--- src/rtl/fifo_wr_arbiter.sv ---
// Round-robin arbiter that shares one FIFO write port among NUM_REQ valid/ready producers.
// A grant is held until a last beat or MAX_BURST beats, so packets reach the FIFO contiguously.
module fifo_wr_arbiter #(
  parameter int NUM_REQ    = 4,
  parameter int DATA_WIDTH = 8,
  parameter int MAX_BURST  = 8,
  localparam int ID_W      = (NUM_REQ > 1) ? $clog2(NUM_REQ) : 1,
  localparam int CNT_W     = $clog2(MAX_BURST + 1)
) (
  input  logic                          clk,
  input  logic                          rst,
  input  logic [NUM_REQ-1:0]            req_valid,
  input  logic [NUM_REQ-1:0]            req_last,
  input  logic [NUM_REQ*DATA_WIDTH-1:0] req_data,
  output logic [NUM_REQ-1:0]            req_ready,
  input  logic                          fifo_full,
  output logic                          fifo_insert,
  output logic [DATA_WIDTH-1:0]         fifo_entry,
  output logic [ID_W-1:0]               grant_id,
  output logic                          busy
);

  typedef enum logic [0:0] {
    ST_IDLE  = 1'b0,
    ST_GRANT = 1'b1
  } state_t;

  state_t                state_r;
  logic [ID_W-1:0]       rr_ptr_r;
  logic [ID_W-1:0]       owner_r;
  logic [CNT_W-1:0]      beat_cnt_r;
  logic [DATA_WIDTH-1:0] entry_r;

  logic [DATA_WIDTH-1:0] data_arr_s [NUM_REQ];
  logic [ID_W-1:0]       pick_s;
  logic [ID_W-1:0]       idx_s;
  logic                  found_s;
  logic                  hit_s;
  logic                  xfer_s;
  logic                  release_s;
  int                    idx_v;

  for (genvar g = 0; g < NUM_REQ; g++) begin : g_unpack
    assign data_arr_s[g] = req_data[g*DATA_WIDTH +: DATA_WIDTH];
  end

  // Rotating-priority search: first valid requester at rr_ptr, rr_ptr+1, ... modulo NUM_REQ
  always_comb begin
    pick_s  = {ID_W{1'b0}};
    found_s = 1'b0;
    hit_s   = 1'b0;
    idx_s   = {ID_W{1'b0}};
    idx_v   = 0;
    for (int i = 0; i < NUM_REQ; i++) begin
      idx_v   = (int'(rr_ptr_r) + i) % NUM_REQ;
      idx_s   = ID_W'(idx_v);
      hit_s   = !found_s && req_valid[idx_s];
      pick_s  = hit_s ? idx_s : pick_s;
      found_s = found_s | hit_s;
    end
  end

  // A stalled owner or a full FIFO simply freezes the burst; both are absorbed by xfer_s
  assign xfer_s      = (state_r == ST_GRANT) && req_valid[owner_r] && !fifo_full;
  assign release_s   = xfer_s && (req_last[owner_r] || (beat_cnt_r == CNT_W'(MAX_BURST - 1)));
  assign fifo_insert = xfer_s;
  assign fifo_entry  = xfer_s ? data_arr_s[owner_r] : entry_r;
  assign busy        = (state_r == ST_GRANT);
  assign grant_id    = owner_r;

  // Ready goes only to the current owner, and only while the FIFO can accept
  always_comb begin
    req_ready = {NUM_REQ{1'b0}};
    if ((state_r == ST_GRANT) && !fifo_full) begin
      req_ready[owner_r] = 1'b1;
    end else begin
      req_ready = {NUM_REQ{1'b0}};
    end
  end

  // Arbitration FSM, burst beat counter and last-written-data hold register
  always_ff @(posedge clk or posedge rst) begin
    if (rst) begin
      state_r    <= ST_IDLE;
      rr_ptr_r   <= {ID_W{1'b0}};
      owner_r    <= {ID_W{1'b0}};
      beat_cnt_r <= {CNT_W{1'b0}};
      entry_r    <= {DATA_WIDTH{1'b0}};
    end else begin
      case (state_r)
        ST_IDLE: begin
          if (found_s) begin
            owner_r    <= pick_s;
            beat_cnt_r <= {CNT_W{1'b0}};
            state_r    <= ST_GRANT;
          end
        end
        ST_GRANT: begin
          if (xfer_s) begin
            entry_r    <= data_arr_s[owner_r];
            beat_cnt_r <= beat_cnt_r + CNT_W'(1);
          end
          if (release_s) begin
            state_r  <= ST_IDLE;
            rr_ptr_r <= (owner_r == ID_W'(NUM_REQ - 1)) ? {ID_W{1'b0}} : owner_r + ID_W'(1);
          end
        end
        default: begin
          state_r <= ST_IDLE;
        end
      endcase
    end
  end

endmodule
--- config.mk ---
export PLATFORM = asap7
export DESIGN_NAME = fifo_wr_arbiter
export DESIGN_NICKNAME = d
export VERILOG_FILES = /design/src/rtl/fifo_wr_arbiter.sv
export SDC_FILE = /design/constraint.sdc
export NUM_CORES = 1
export LEC_CHECK = 0
export BUFFER_PORTS_ARGS = -buffer_cell BUFx2_ASAP7_75t_R
export CAP_MARGIN = 20
export CORE_MARGIN = 1.2
export CORE_UTILIZATION = 30
export CORNER = TC
export CTS_BUF_LIST = BUFx4_ASAP7_75t_R BUFx8_ASAP7_75t_R BUFx16f_ASAP7_75t_R
export DETAILED_ROUTE_END_ITERATION = 8
export MAX_ROUTING_LAYER = M5
export RECOVER_POWER = 50
export REMOVE_ABC_BUFFERS = 1
export SYNTH_ARGS = -nofsm -noshare
export SYNTH_HDL_FRONTEND = slang
export SYNTH_SLANG_ARGS = --single-unit
--- constraint.sdc ---
# times in ps, capacitances in fF
create_clock -name clk -period 240 [get_ports clk]
set_input_delay 0 -clock clk [delete_from_list [all_inputs] [get_ports clk]]
set_output_delay 0 -clock clk [all_outputs]
set_load 5 [all_outputs]
==> results_dict.tcl, run 1 <==
set metrics [dict create \
    htree_levels 1 \
    routed_via_density 5.594 \
    area_growth_pct 47.32 \
    place_worst_setup_slack_ps -19.56 \
    netlist_area_sq_um 21.45 \
    startpoint_type "flip-flop" \
    clkPwrFrac 0.065 \
    die_area_sq_um 117.8 \
    layout_commonest_cell "BUFx2" \
    gp_congestion 0.5612 \
    crit_arrival_ps 312 \
    die_w_microns 10.86 \
    synth-warning-count 1 \
    clock_latency_ps 51 \
    finClkSkew_ps 2.292 \
    wl_microns 514 \
    ys_types 33 \
    report.final.slew_viol_count 0 \
    required_ps 240 \
    wl_m3_microns 242 \
    fmax_mhz 3206 \
    grt_pass1_wl_microns 822 \
    syn_inst 180 \
    hp-class "in2reg" \
    r2r-start "grant_id[1]$_DFFE_PP0P_" \
    antenna_cells 0 \
    core-area_sq_um 67.80 \
    portBuffers 58 \
    power_density_nw_per_um2 27530 \
    status "finished with violations" \
    setup_tns_ps -1096 \
    route.detailed.drc 0 \
    grt_max_degree 22 \
    fin_crit_ps 311.9 \
    ys_seq_area_frac 0.3005 \
    cts_tree "done" \
    rsz0062_at_grt "true" \
    std_cell_rows 30 \
    worstHoldStart "req_data[25]" \
    layout_setup_ws_ps -71.94 \
    path_cells "AND2x2, AO21x1, AOI22x1, BUFx3, OR3x2, OAI21x1, BUFx3" \
    setup_violations 23 \
    drt_iter0_drc 26 \
    ioPinCount 59 \
    slew_headroom 0.5506 \
    wl_m2_microns 209 \
    swShare 0.4299 \
    route.detailed.wl_per_inst_microns 1.490 \
    start_util 0.3163 \
    cp_slowest_cell "DFFASRHQNx1" \
    grt_overflow_total 0 \
    async_reset_ff_frac 1.000 \
    r2r_slack_ps -62 \
    p_int_w 0.0004958 \
    clock-sinks 17 \
    ant_nets 0 \
    ys.flop_type "DFFASRHQNx1" \
    end_kind "primary output" \
    wl_m4_microns 33 \
    cts_root_buf "BUFx4" \
    first_pass_iters 4 \
    max-cap-violations 0 \
    violations "negative setup slack" \
    min_period_over_period 1.300 \
    r2r-end "beat_cnt_r[3]$_DFFE_PP0P_" \
    worst_pin_slew_ps 143.8 \
    critPathMaxStageDelay_ps 75 \
    path_clk_slew_ps 20 \
    p_seq_frac 0.207 \
    hpwlAfterDp_microns 413.2 \
    path_max_fanout 5 \
    mostFrequentLayoutCells "49 x BUFx2, 34 x BUFx3, 30 x INVx1" \
    clk_path_buf_depth 2 \
    peakVddDrop_v 0.005027 \
    power_leakage_nw 27.17 \
    fin_nets 329 \
    worstHoldPathCells 5 \
    die_y_microns 10.86 \
    crit_type "reg2out" \
    ys_ff_latch 17 \
    cts-buffers-inserted 3 \
    syn_avg_cell_area_sq_um 0.1191 \
    dr_total_vias 1930 \
    finalHoldViolations 0 \
    cp_common_cell "BUFx3" \
    worstRegToRegCells 9 \
    power_frac_comb 0.728 \
    whs_endpoint "entry_r[1]$_DFFE_PP0P_" \
    layout-drive-gt1-share 0.5298 \
    track_usage 0.06724 \
    switching_power_w 0.0003739 \
    grt_pass1_vias 1862 \
]
cell families after synthesis:
family / count (synthesis) / share of synthesized area
flip-flops: 17 / 0.3005
AND/OR/NAND/NOR: 56 / 0.2373
XOR/XNOR: 2 / 0.01496
buffers and inverters: 44 / 0.1339
AO/OA/AOI/OAI: 60 / 0.3114
other: 1 / 0.002039
worst max-delay path: cells and delay by family (launching register included):
kind,cells,cell delay [ps]
flip-flops,1,75
AND/OR/NAND/NOR,2,67
AO/OA/AOI/OAI,3,59
buffers and inverters,2,58
synth_stat cells, drive strengths merged, types with 2 or more instances:
cell type   n  area, sq um
NOR2        2       0.2333
DFFASRHQN  17        6.444
INV        33        1.531
AO21       12        1.064
AND3       10       0.8894
AND2        7       0.6124
BUF        11        1.341
OAI21      17        1.983
NAND2      22        1.925
OA21        6       0.6124
OR3        14        1.341
OA211      19        2.216
layer usage:
layer  global-route usage  part of all wire  up-vias
M7                      -                 0        -
M1                      -                 -      796
M5                0.02236             0.056        0
M6                      -                 0        0
M4                0.01695             0.064       35
M3                 0.1014              0.47      102
M2                 0.1113              0.41      997
flip-flops by register name (all words and copies together) (netlist names):
register	cells
rr_ptr_r	2
busy	1
entry_r	8
grant_id	2
beat_cnt_r	4
what timing repair did:
action | 4_1_cts | 5_1_grt
gates resized for setup | 15 | 12
hold buffers | 2 | 0
endpoints found under the hold margin | 17 | 0
gates cloned | 0 | 0
setup buffers | 11 | 10
pin swaps | 6 | 11
setup endpoints to repair | 27 | 28
per-stage QoR:
| stage | instance area, sq um | power (W) | hold WS (ps) | std cells | utilization |
|---|---|---|---|---|---|
| after floorplan | 20.81 | 0.0005753 | 13.18 | 185 | - |
| after global placement | 28.50 | 0.0007266 | 39.75 | 320 | 0.4204 |
| after detailed placement | 28.50 | 0.0007294 | 39.34 | 320 | 0.4204 |
| after CTS | 30.38 | 0.0008367 | 2.605 | 337 | 0.4482 |
| after global routing | 31.59 | 0.0009051 | 3.250 | 345 | 0.4660 |
| final | 31.59 | 0.0008697 | 3.534 | 345 | 0.4660 |
how the worst max path moves through the flow:
stage / slack [ps] / cells after the start / to / startpoint
3_5_place_dp: -20 / 7 / fifo_entry[4] / grant_id[1]$_DFFE_PP0P_
4_1_cts: -73 / 7 / fifo_entry[2] / grant_id[1]$_DFFE_PP0P_
3_3_place_gp: -16 / 7 / fifo_entry[2] / grant_id[1]$_DFFE_PP0P_
5_1_grt: -82 / 7 / fifo_entry[7] / grant_id[1]$_DFFE_PP0P_
6_report: -72 / 7 / fifo_entry[2] / grant_id[1]$_DFFE_PP0P_
2_1_floorplan: -225 / 6 / beat_cnt_r[2]$_DFFE_PP0P_ / grant_id[1]$_DFFE_PP0P_
power by group through the flow:
stage          clock network, W  logic (W)  registers [W]
2_1_floorplan                 0   0.000363       0.000212
3_3_place_gp                  0   0.000545       0.000182
3_5_place_dp                  0   0.000547       0.000182
4_1_cts               0.0000569   0.000600       0.000180
5_1_grt               0.0000603   0.000662       0.000183
6_report              0.0000562   0.000634       0.000180
final cells by class:
| cell class | instances | area [sq um] |
|---|---|---|
| Tie cell | 17 | 0.7436 |
| Sequential cell | 17 | 6.444 |
| Multi-Input combinational cell | 118 | 12.31 |
| Fill cell | 408 | 36.20 |
| Clock buffer | 4 | 0.4082 |
| Tap cell | 60 | 1.750 |
| Inverter | 33 | 1.531 |
| Timing Repair Buffer | 96 | 8.413 |
(Power assumes the default switching activity.)
==> run 2: changes to the inputs <==
==> constraint.sdc (replaced) <==
# times in ps, capacitances in fF
create_clock -name clk -period 240 [get_ports clk]
set_input_delay 0 -clock clk [delete_from_list [all_inputs] [get_ports clk]]
set_output_delay 0 -clock clk [all_outputs]
set_load 10 [all_outputs]
==> run 2 against run 1 <==
Against the previous run: power is 11% higher; worst setup slack better by 8.4 ps; count of clock-buffer cells in the layout stayed put; largest cell class unchanged; die area stayed put; the run still ends with negative setup slack unresolved; register-to-register slack hardly changed; wire length is 3.3% higher; final area is 2.4% lower; non-clock buffer count is 17 lower; first-iteration DRC count is 23% higher.
==> results_dict.tcl, run 2 (same netlist as run 1, synthesis figures left out) <==
set metrics [dict create \
    die_w_microns 10.86 \
    r2r-start "grant_id[1]$_DFFE_PP0P_" \
    dp_cells 316 \
    grt_pass1_vias 1802 \
    die_area_sq_um 117.8 \
    slew_headroom 0.5296 \
    crit_arrival_ps 303 \
    status "finished with violations" \
    power.total_w 0.0009659 \
    hpwlAfterDp_microns 391 \
    report.final.slew_viol_count 0 \
    end_kind "primary output" \
    startpoint_type "flip-flop" \
    mostFrequentLayoutCells "47 x BUFx2, 30 x INVx1, 22 x NAND2x1" \
    first_pass_iters 3 \
    max-cap-violations 0 \
    track_usage 0.06654 \
    htree_levels 1 \
    cp_slowest_cell "DFFASRHQNx1" \
    area_growth_pct 43.71 \
    portBuffers 58 \
    violations "negative setup slack" \
    clk_path_buf_depth 2 \
    placed_area_sq_um 27.98 \
    min_period_over_period 1.265 \
    core-area_sq_um 67.80 \
    finalHoldViolations 0 \
    gp_congestion 0.5662 \
    finClkSkew_ps 2.495 \
    cp_common_cell "BUFx6f" \
    antenna_cells 0 \
    layout_setup_ws_ps -63.49 \
    clock_latency_ps 51 \
    r2r_slack_ps -62 \
    clock-sinks 17 \
    r2r-end "rr_ptr_r[0]$_DFFE_PP0P_" \
    largest_register_ffs 8 \
    crit_type "reg2out" \
    layout_commonest_cell "BUFx2" \
    critPathBufInv 3 \
    worstRegToRegCells 9 \
    setup_violations 20 \
    fmax_mhz 3295 \
    path_cells "BUFx6f, BUFx12f, NAND2x1, OA211x2, OR3x2, OAI21x1, BUFx6f" \
    rsz0062_at_grt "true" \
    std_cell_rows 30 \
    route.detailed.wl_per_inst_microns 1.619 \
    routed_via_density 5.695 \
    hp-class "in2reg" \
    place_worst_setup_slack_ps -30.31 \
    drt_iter0_drc 32 \
    fin_crit_ps 303.5 \
    fin_nets 312 \
    layout-drive-gt1-share 0.4963 \
    cts-buffers-inserted 3 \
    die_y_microns 10.86 \
    power_density_nw_per_um2 31340 \
    grt_max_degree 22 \
    route.detailed.drc 0 \
    start_util 0.3163 \
    cts_tree "done" \
    wl_microns 531 \
    path_clk_slew_ps 20 \
    crit_start "grant_id[1]$_DFFE_PP0P_" \
    fin_cells 328 \
    crit_end "fifo_entry[5]" \
    reg_top3 "entry_r x8, beat_cnt_r x4" \
    path_max_fanout 11 \
    regMostFlops "entry_r" \
    crit_cells 7 \
    ioPinCount 59 \
    ant_nets 0 \
    final_util 0.4546 \
    grt_overflow_total 0 \
    cp_top_family "buffers and inverters" \
    design_area_sq_um 30.82 \
    cts_root_buf "BUFx4" \
    worst_pin_slew_ps 150.5 \
    dr_total_vias 1868 \
    power_leakage_nw 26.03 \
    critPathMaxStageDelay_ps 75 \
    required_ps 240 \
    grt_pass1_wl_microns 807 \
    peakVddDrop_v 0.006050 \
]
[run 2: power breakdown]
part	internal (W)	switching, W
logic	0.000333	0.000396
clock network	0.0000300	0.0000266
registers	0.000138	0.0000418
total	0.000501	0.000465
[run 2: routing by layer]
layer  GRT usage  vias to the layer above  wire length, microns
M1             -                      762                     -
M2        0.1156                      973                   222
M5       0.02477                        0                    33
M4       0.01695                       32                    37
M6             -                        0                     0
M3       0.09349                      101                   237
M7             -                        -                     0
[run 2: worst min-delay path: cells and delay by family]
| family | cells | cell delay, ps |
|---|---|---|
| buf+inv | 2 | 21 |
| simple gates | 1 | 18 |
| compound gates | 2 | 30 |
[run 2: stage by stage]
step	hold WS, ps	setup TNS (ps)
final	2.673	-851.7
after global routing	4.042	-1067
after CTS	2.410	-850.4
after detailed placement	39.66	-446.9
after global placement	38.63	-387.0
after floorplan	13.18	-5929
[run 2: worst min-delay path by stage]
stage | cells past startpoint | slack, ps | start | to
detailed placement | 2 | 40 | rst | entry_r[1]$_DFFE_PP0P_
global route | 5 | 4 | req_data[9] | entry_r[1]$_DFFE_PP0P_
finish | 5 | 3 | req_data[21] | entry_r[5]$_DFFE_PP0P_
global placement | 2 | 39 | rst | entry_r[1]$_DFFE_PP0P_
CTS | 5 | 2 | req_data[27] | entry_r[3]$_DFFE_PP0P_
floorplan | 1 | 13 | rst | beat_cnt_r[0]$_DFFE_PP0P_
[run 2: area by class of cell]
type / instances / area (sq um)
Fill cell: 394 / 36.97
Multi-Input combinational cell: 118 / 12.15
Timing Repair Buffer: 79 / 7.684
Sequential cell: 17 / 6.444
Tap cell: 60 / 1.750
Inverter: 33 / 1.648
Tie cell: 17 / 0.7436
Clock buffer: 4 / 0.4082
[run 2: what timing repair did]
| action | 4_1_cts | 5_1_grt |
|---|---|---|
| hold endpoints to repair | 17 | 0 |
| setup endpoints to repair | 27 | 28 |
| pin swaps | 3 | 6 |
| resized for setup | 49 | 12 |
| setup buffers | 2 | 2 |
| hold buffers | 2 | 0 |
| gates cloned | 0 | 3 |
==> run 3: changes to the inputs <==
==> constraint.sdc (replaced) <==
# times in ps, capacitances in fF
create_clock -name clk -period 370 [get_ports clk]
set_input_delay 0 -clock clk [delete_from_list [all_inputs] [get_ports clk]]
set_output_delay 0 -clock clk [all_outputs]
set_load 10 [all_outputs]
==> run 3 against run 2 <==
Against the previous run: the run now ends clean; critical endpoint unchanged; largest cell class unchanged; first-iteration DRC count is 22% higher; worst setup slack better by 95 ps; clock skew is 0.69 ps higher; final area is 9.9% lower; sequential cell count stayed put; critical path depth is 1 lower; register-to-register slack better by 140 ps; sequential power is 34% lower; critical path type unchanged; count of clock-buffer cells in the layout is 1 lower.
==> results_dict.tcl, run 3 (same netlist as run 1, synthesis figures left out) <==
set metrics [dict create \
    power_leakage_nw 20.15 \
    worstRegToRegCells 7 \
    worstHoldStart "req_data[27]" \
    path_max_fanout 39 \
    fin_nets 298 \
    fmax_mhz 2952 \
    max-cap-violations 0 \
    required_ps 370 \
    report.final.slew_viol_count 0 \
    finalHoldViolations 0 \
    fin_cells 314 \
    first_pass_iters 4 \
    hpwlAfterDp_microns 384.2 \
    peakVddDrop_v 0.003939 \
    worst_pin_slew_ps 146.5 \
    seq_area_sq_um 6.444 \
    layout_commonest_cell "BUFx2" \
    wl_microns 485 \
    die_area_sq_um 117.8 \
    ioPinCount 59 \
    clock_latency_ps 51 \
    clock-sinks 17 \
    cts_root_buf "BUFx4" \
    slew_headroom 0.5422 \
    r2r-start "busy$_DFF_PP0_" \
    multiInputGateArea_sq_um 12.07 \
    fill_cells 389 \
    antenna_cells 0 \
    layout-drive-gt1-share 0.4606 \
    fin_crit_ps 338.8 \
    r2r-end "beat_cnt_r[2]$_DFFE_PP0P_" \
    gp_congestion 0.5582 \
    ant_nets 0 \
    status "finished, final reports clean" \
    wl_m3_microns 204 \
    mostFrequentLayoutCells "61 x BUFx2, 31 x INVx1, 22 x NAND2x1" \
    cts-buffers-inserted 3 \
    hp-class "in2reg" \
    crit_type "reg2out" \
    die_w_microns 10.86 \
    grt_max_degree 40 \
    start_util 0.3163 \
    whs_endpoint "entry_r[3]$_DFFE_PP0P_" \
    area_growth_pct 29.44 \
    startpoint_type "flip-flop" \
    r2r_slack_ps 80 \
    path_clk_slew_ps 21 \
    cts_tree "done" \
    regMostFlops "entry_r" \
    grt_overflow_total 0 \
    die_y_microns 10.86 \
    power.total_w 0.0005308 \
    track_usage 0.06640 \
    largest_register_ffs 8 \
    finClkSkew_ps 3.190 \
    drt_iter0_drc 39 \
    dp_cells 307 \
    core-area_sq_um 67.80 \
    grt_pass1_vias 1825 \
    rsz0062_at_grt "false" \
    htree_levels 1 \
    clk_path_buf_depth 2 \
    route.detailed.wl_per_inst_microns 1.545 \
    worstHoldPathCells 5 \
    grt_pass1_wl_microns 814 \
    min_period_over_period 0.9156 \
    dr_total_vias 1793 \
    reg_top3 "entry_r x8, beat_cnt_r x4" \
    std_cell_rows 30 \
    setup_violations 0 \
    power_density_nw_per_um2 19120 \
    wl_m4_microns 41 \
    wl_m2_microns 206 \
    route.detailed.drc 0 \
    routed_via_density 5.710 \
    crit_arrival_ps 339 \
    end_kind "primary output" \
    portBuffers 58 \
]
[run 3: cell count changes in the layout (fill, tap and decap cells not counted)]
cell	change
INVx4	+1
INVx11	-1
BUFx12f	-3
AND3x2	-1
BUFx4f	-2
AND3x1	+1
AND2x4	-1
AND2x2	+1
BUFx4	-1
BUFx6f	-14
BUFx3	-9
BUFx2	+14
INVx1	+1
[run 3: cell type report]
cell class	instances	share of cell area
clock buffer	3	0.01103
clock inverter	1	0.002101
inverter	33	0.05515
multi-input combinational	118	0.4349
sequential	17	0.2321
tap	60	0.06303
tie	17	0.02679
timing repair buffer	65	0.1749
[run 3: how the worst max path moves through the flow]
stage / from / cells after the start / slack, ps / endpoint
2_1_floorplan: grant_id[1]$_DFFE_PP0P_ / 6 / -126 / beat_cnt_r[2]$_DFFE_PP0P_
3_3_place_gp: busy$_DFF_PP0_ / 6 / 62 / beat_cnt_r[2]$_DFFE_PP0P_
3_5_place_dp: busy$_DFF_PP0_ / 6 / 59 / beat_cnt_r[2]$_DFFE_PP0P_
4_1_cts: busy$_DFF_PP0_ / 6 / 9 / fifo_entry[5]
5_1_grt: busy$_DFF_PP0_ / 7 / 21 / fifo_entry[5]
6_report: grant_id[1]$_DFFE_PP0P_ / 6 / 31 / fifo_entry[5]
[run 3: worst max-delay path, stage by stage (launching register included)]
cell	delay [ps]
DFFASRHQNx1	69
BUFx3	63
NAND2x1	16
OA211x2	37
OR3x2	40
OAI21x1	10
BUFx2	40
[run 3: routing by layer]
layer	global-route usage	vias to the layer above	share of wire
M7	-	-	0
M6	-	0	0
M5	0.02614	0	0.068
M4	0.01995	30	0.085
M3	0.09093	90	0.42
M2	0.1142	939	0.42
M1	-	734	-
[run 3: repair_timing]
item / in CTS / in global routing
setup endpoints to repair: 0 / 8
hold endpoints to repair: 17 / 0
hold buffers: 2 / 0
resized for setup: 0 / 1
setup buffers: 0 / 1
[run 3: power by group]
group	switching [W]	internal, W	leakage, nW
sequential	0.0000282	0.0000896	2.95
combinational	0.000236	0.000145	16.8
clock	0.0000174	0.0000154	0.409
total	0.000281	0.000250	20.2
[run 3: stage by stage]
step / hold WS (ps) / setup WS [ps] / util / setup TNS, ps / cell area (sq um)
6_report: 2.439 / 31.21 / 0.4095 / 0 / 27.76
3_3_place_gp: 39.07 / 61.94 / 0.4002 / 0 / 27.13
5_1_grt: 2.433 / 20.54 / 0.4095 / 0 / 27.76
4_1_cts: 2.069 / 8.600 / 0.4077 / 0 / 27.64
2_1_floorplan: 13.18 / -126.2 / - / -2490 / 20.81
3_5_place_dp: 39.13 / 58.62 / 0.4002 / 0 / 27.13
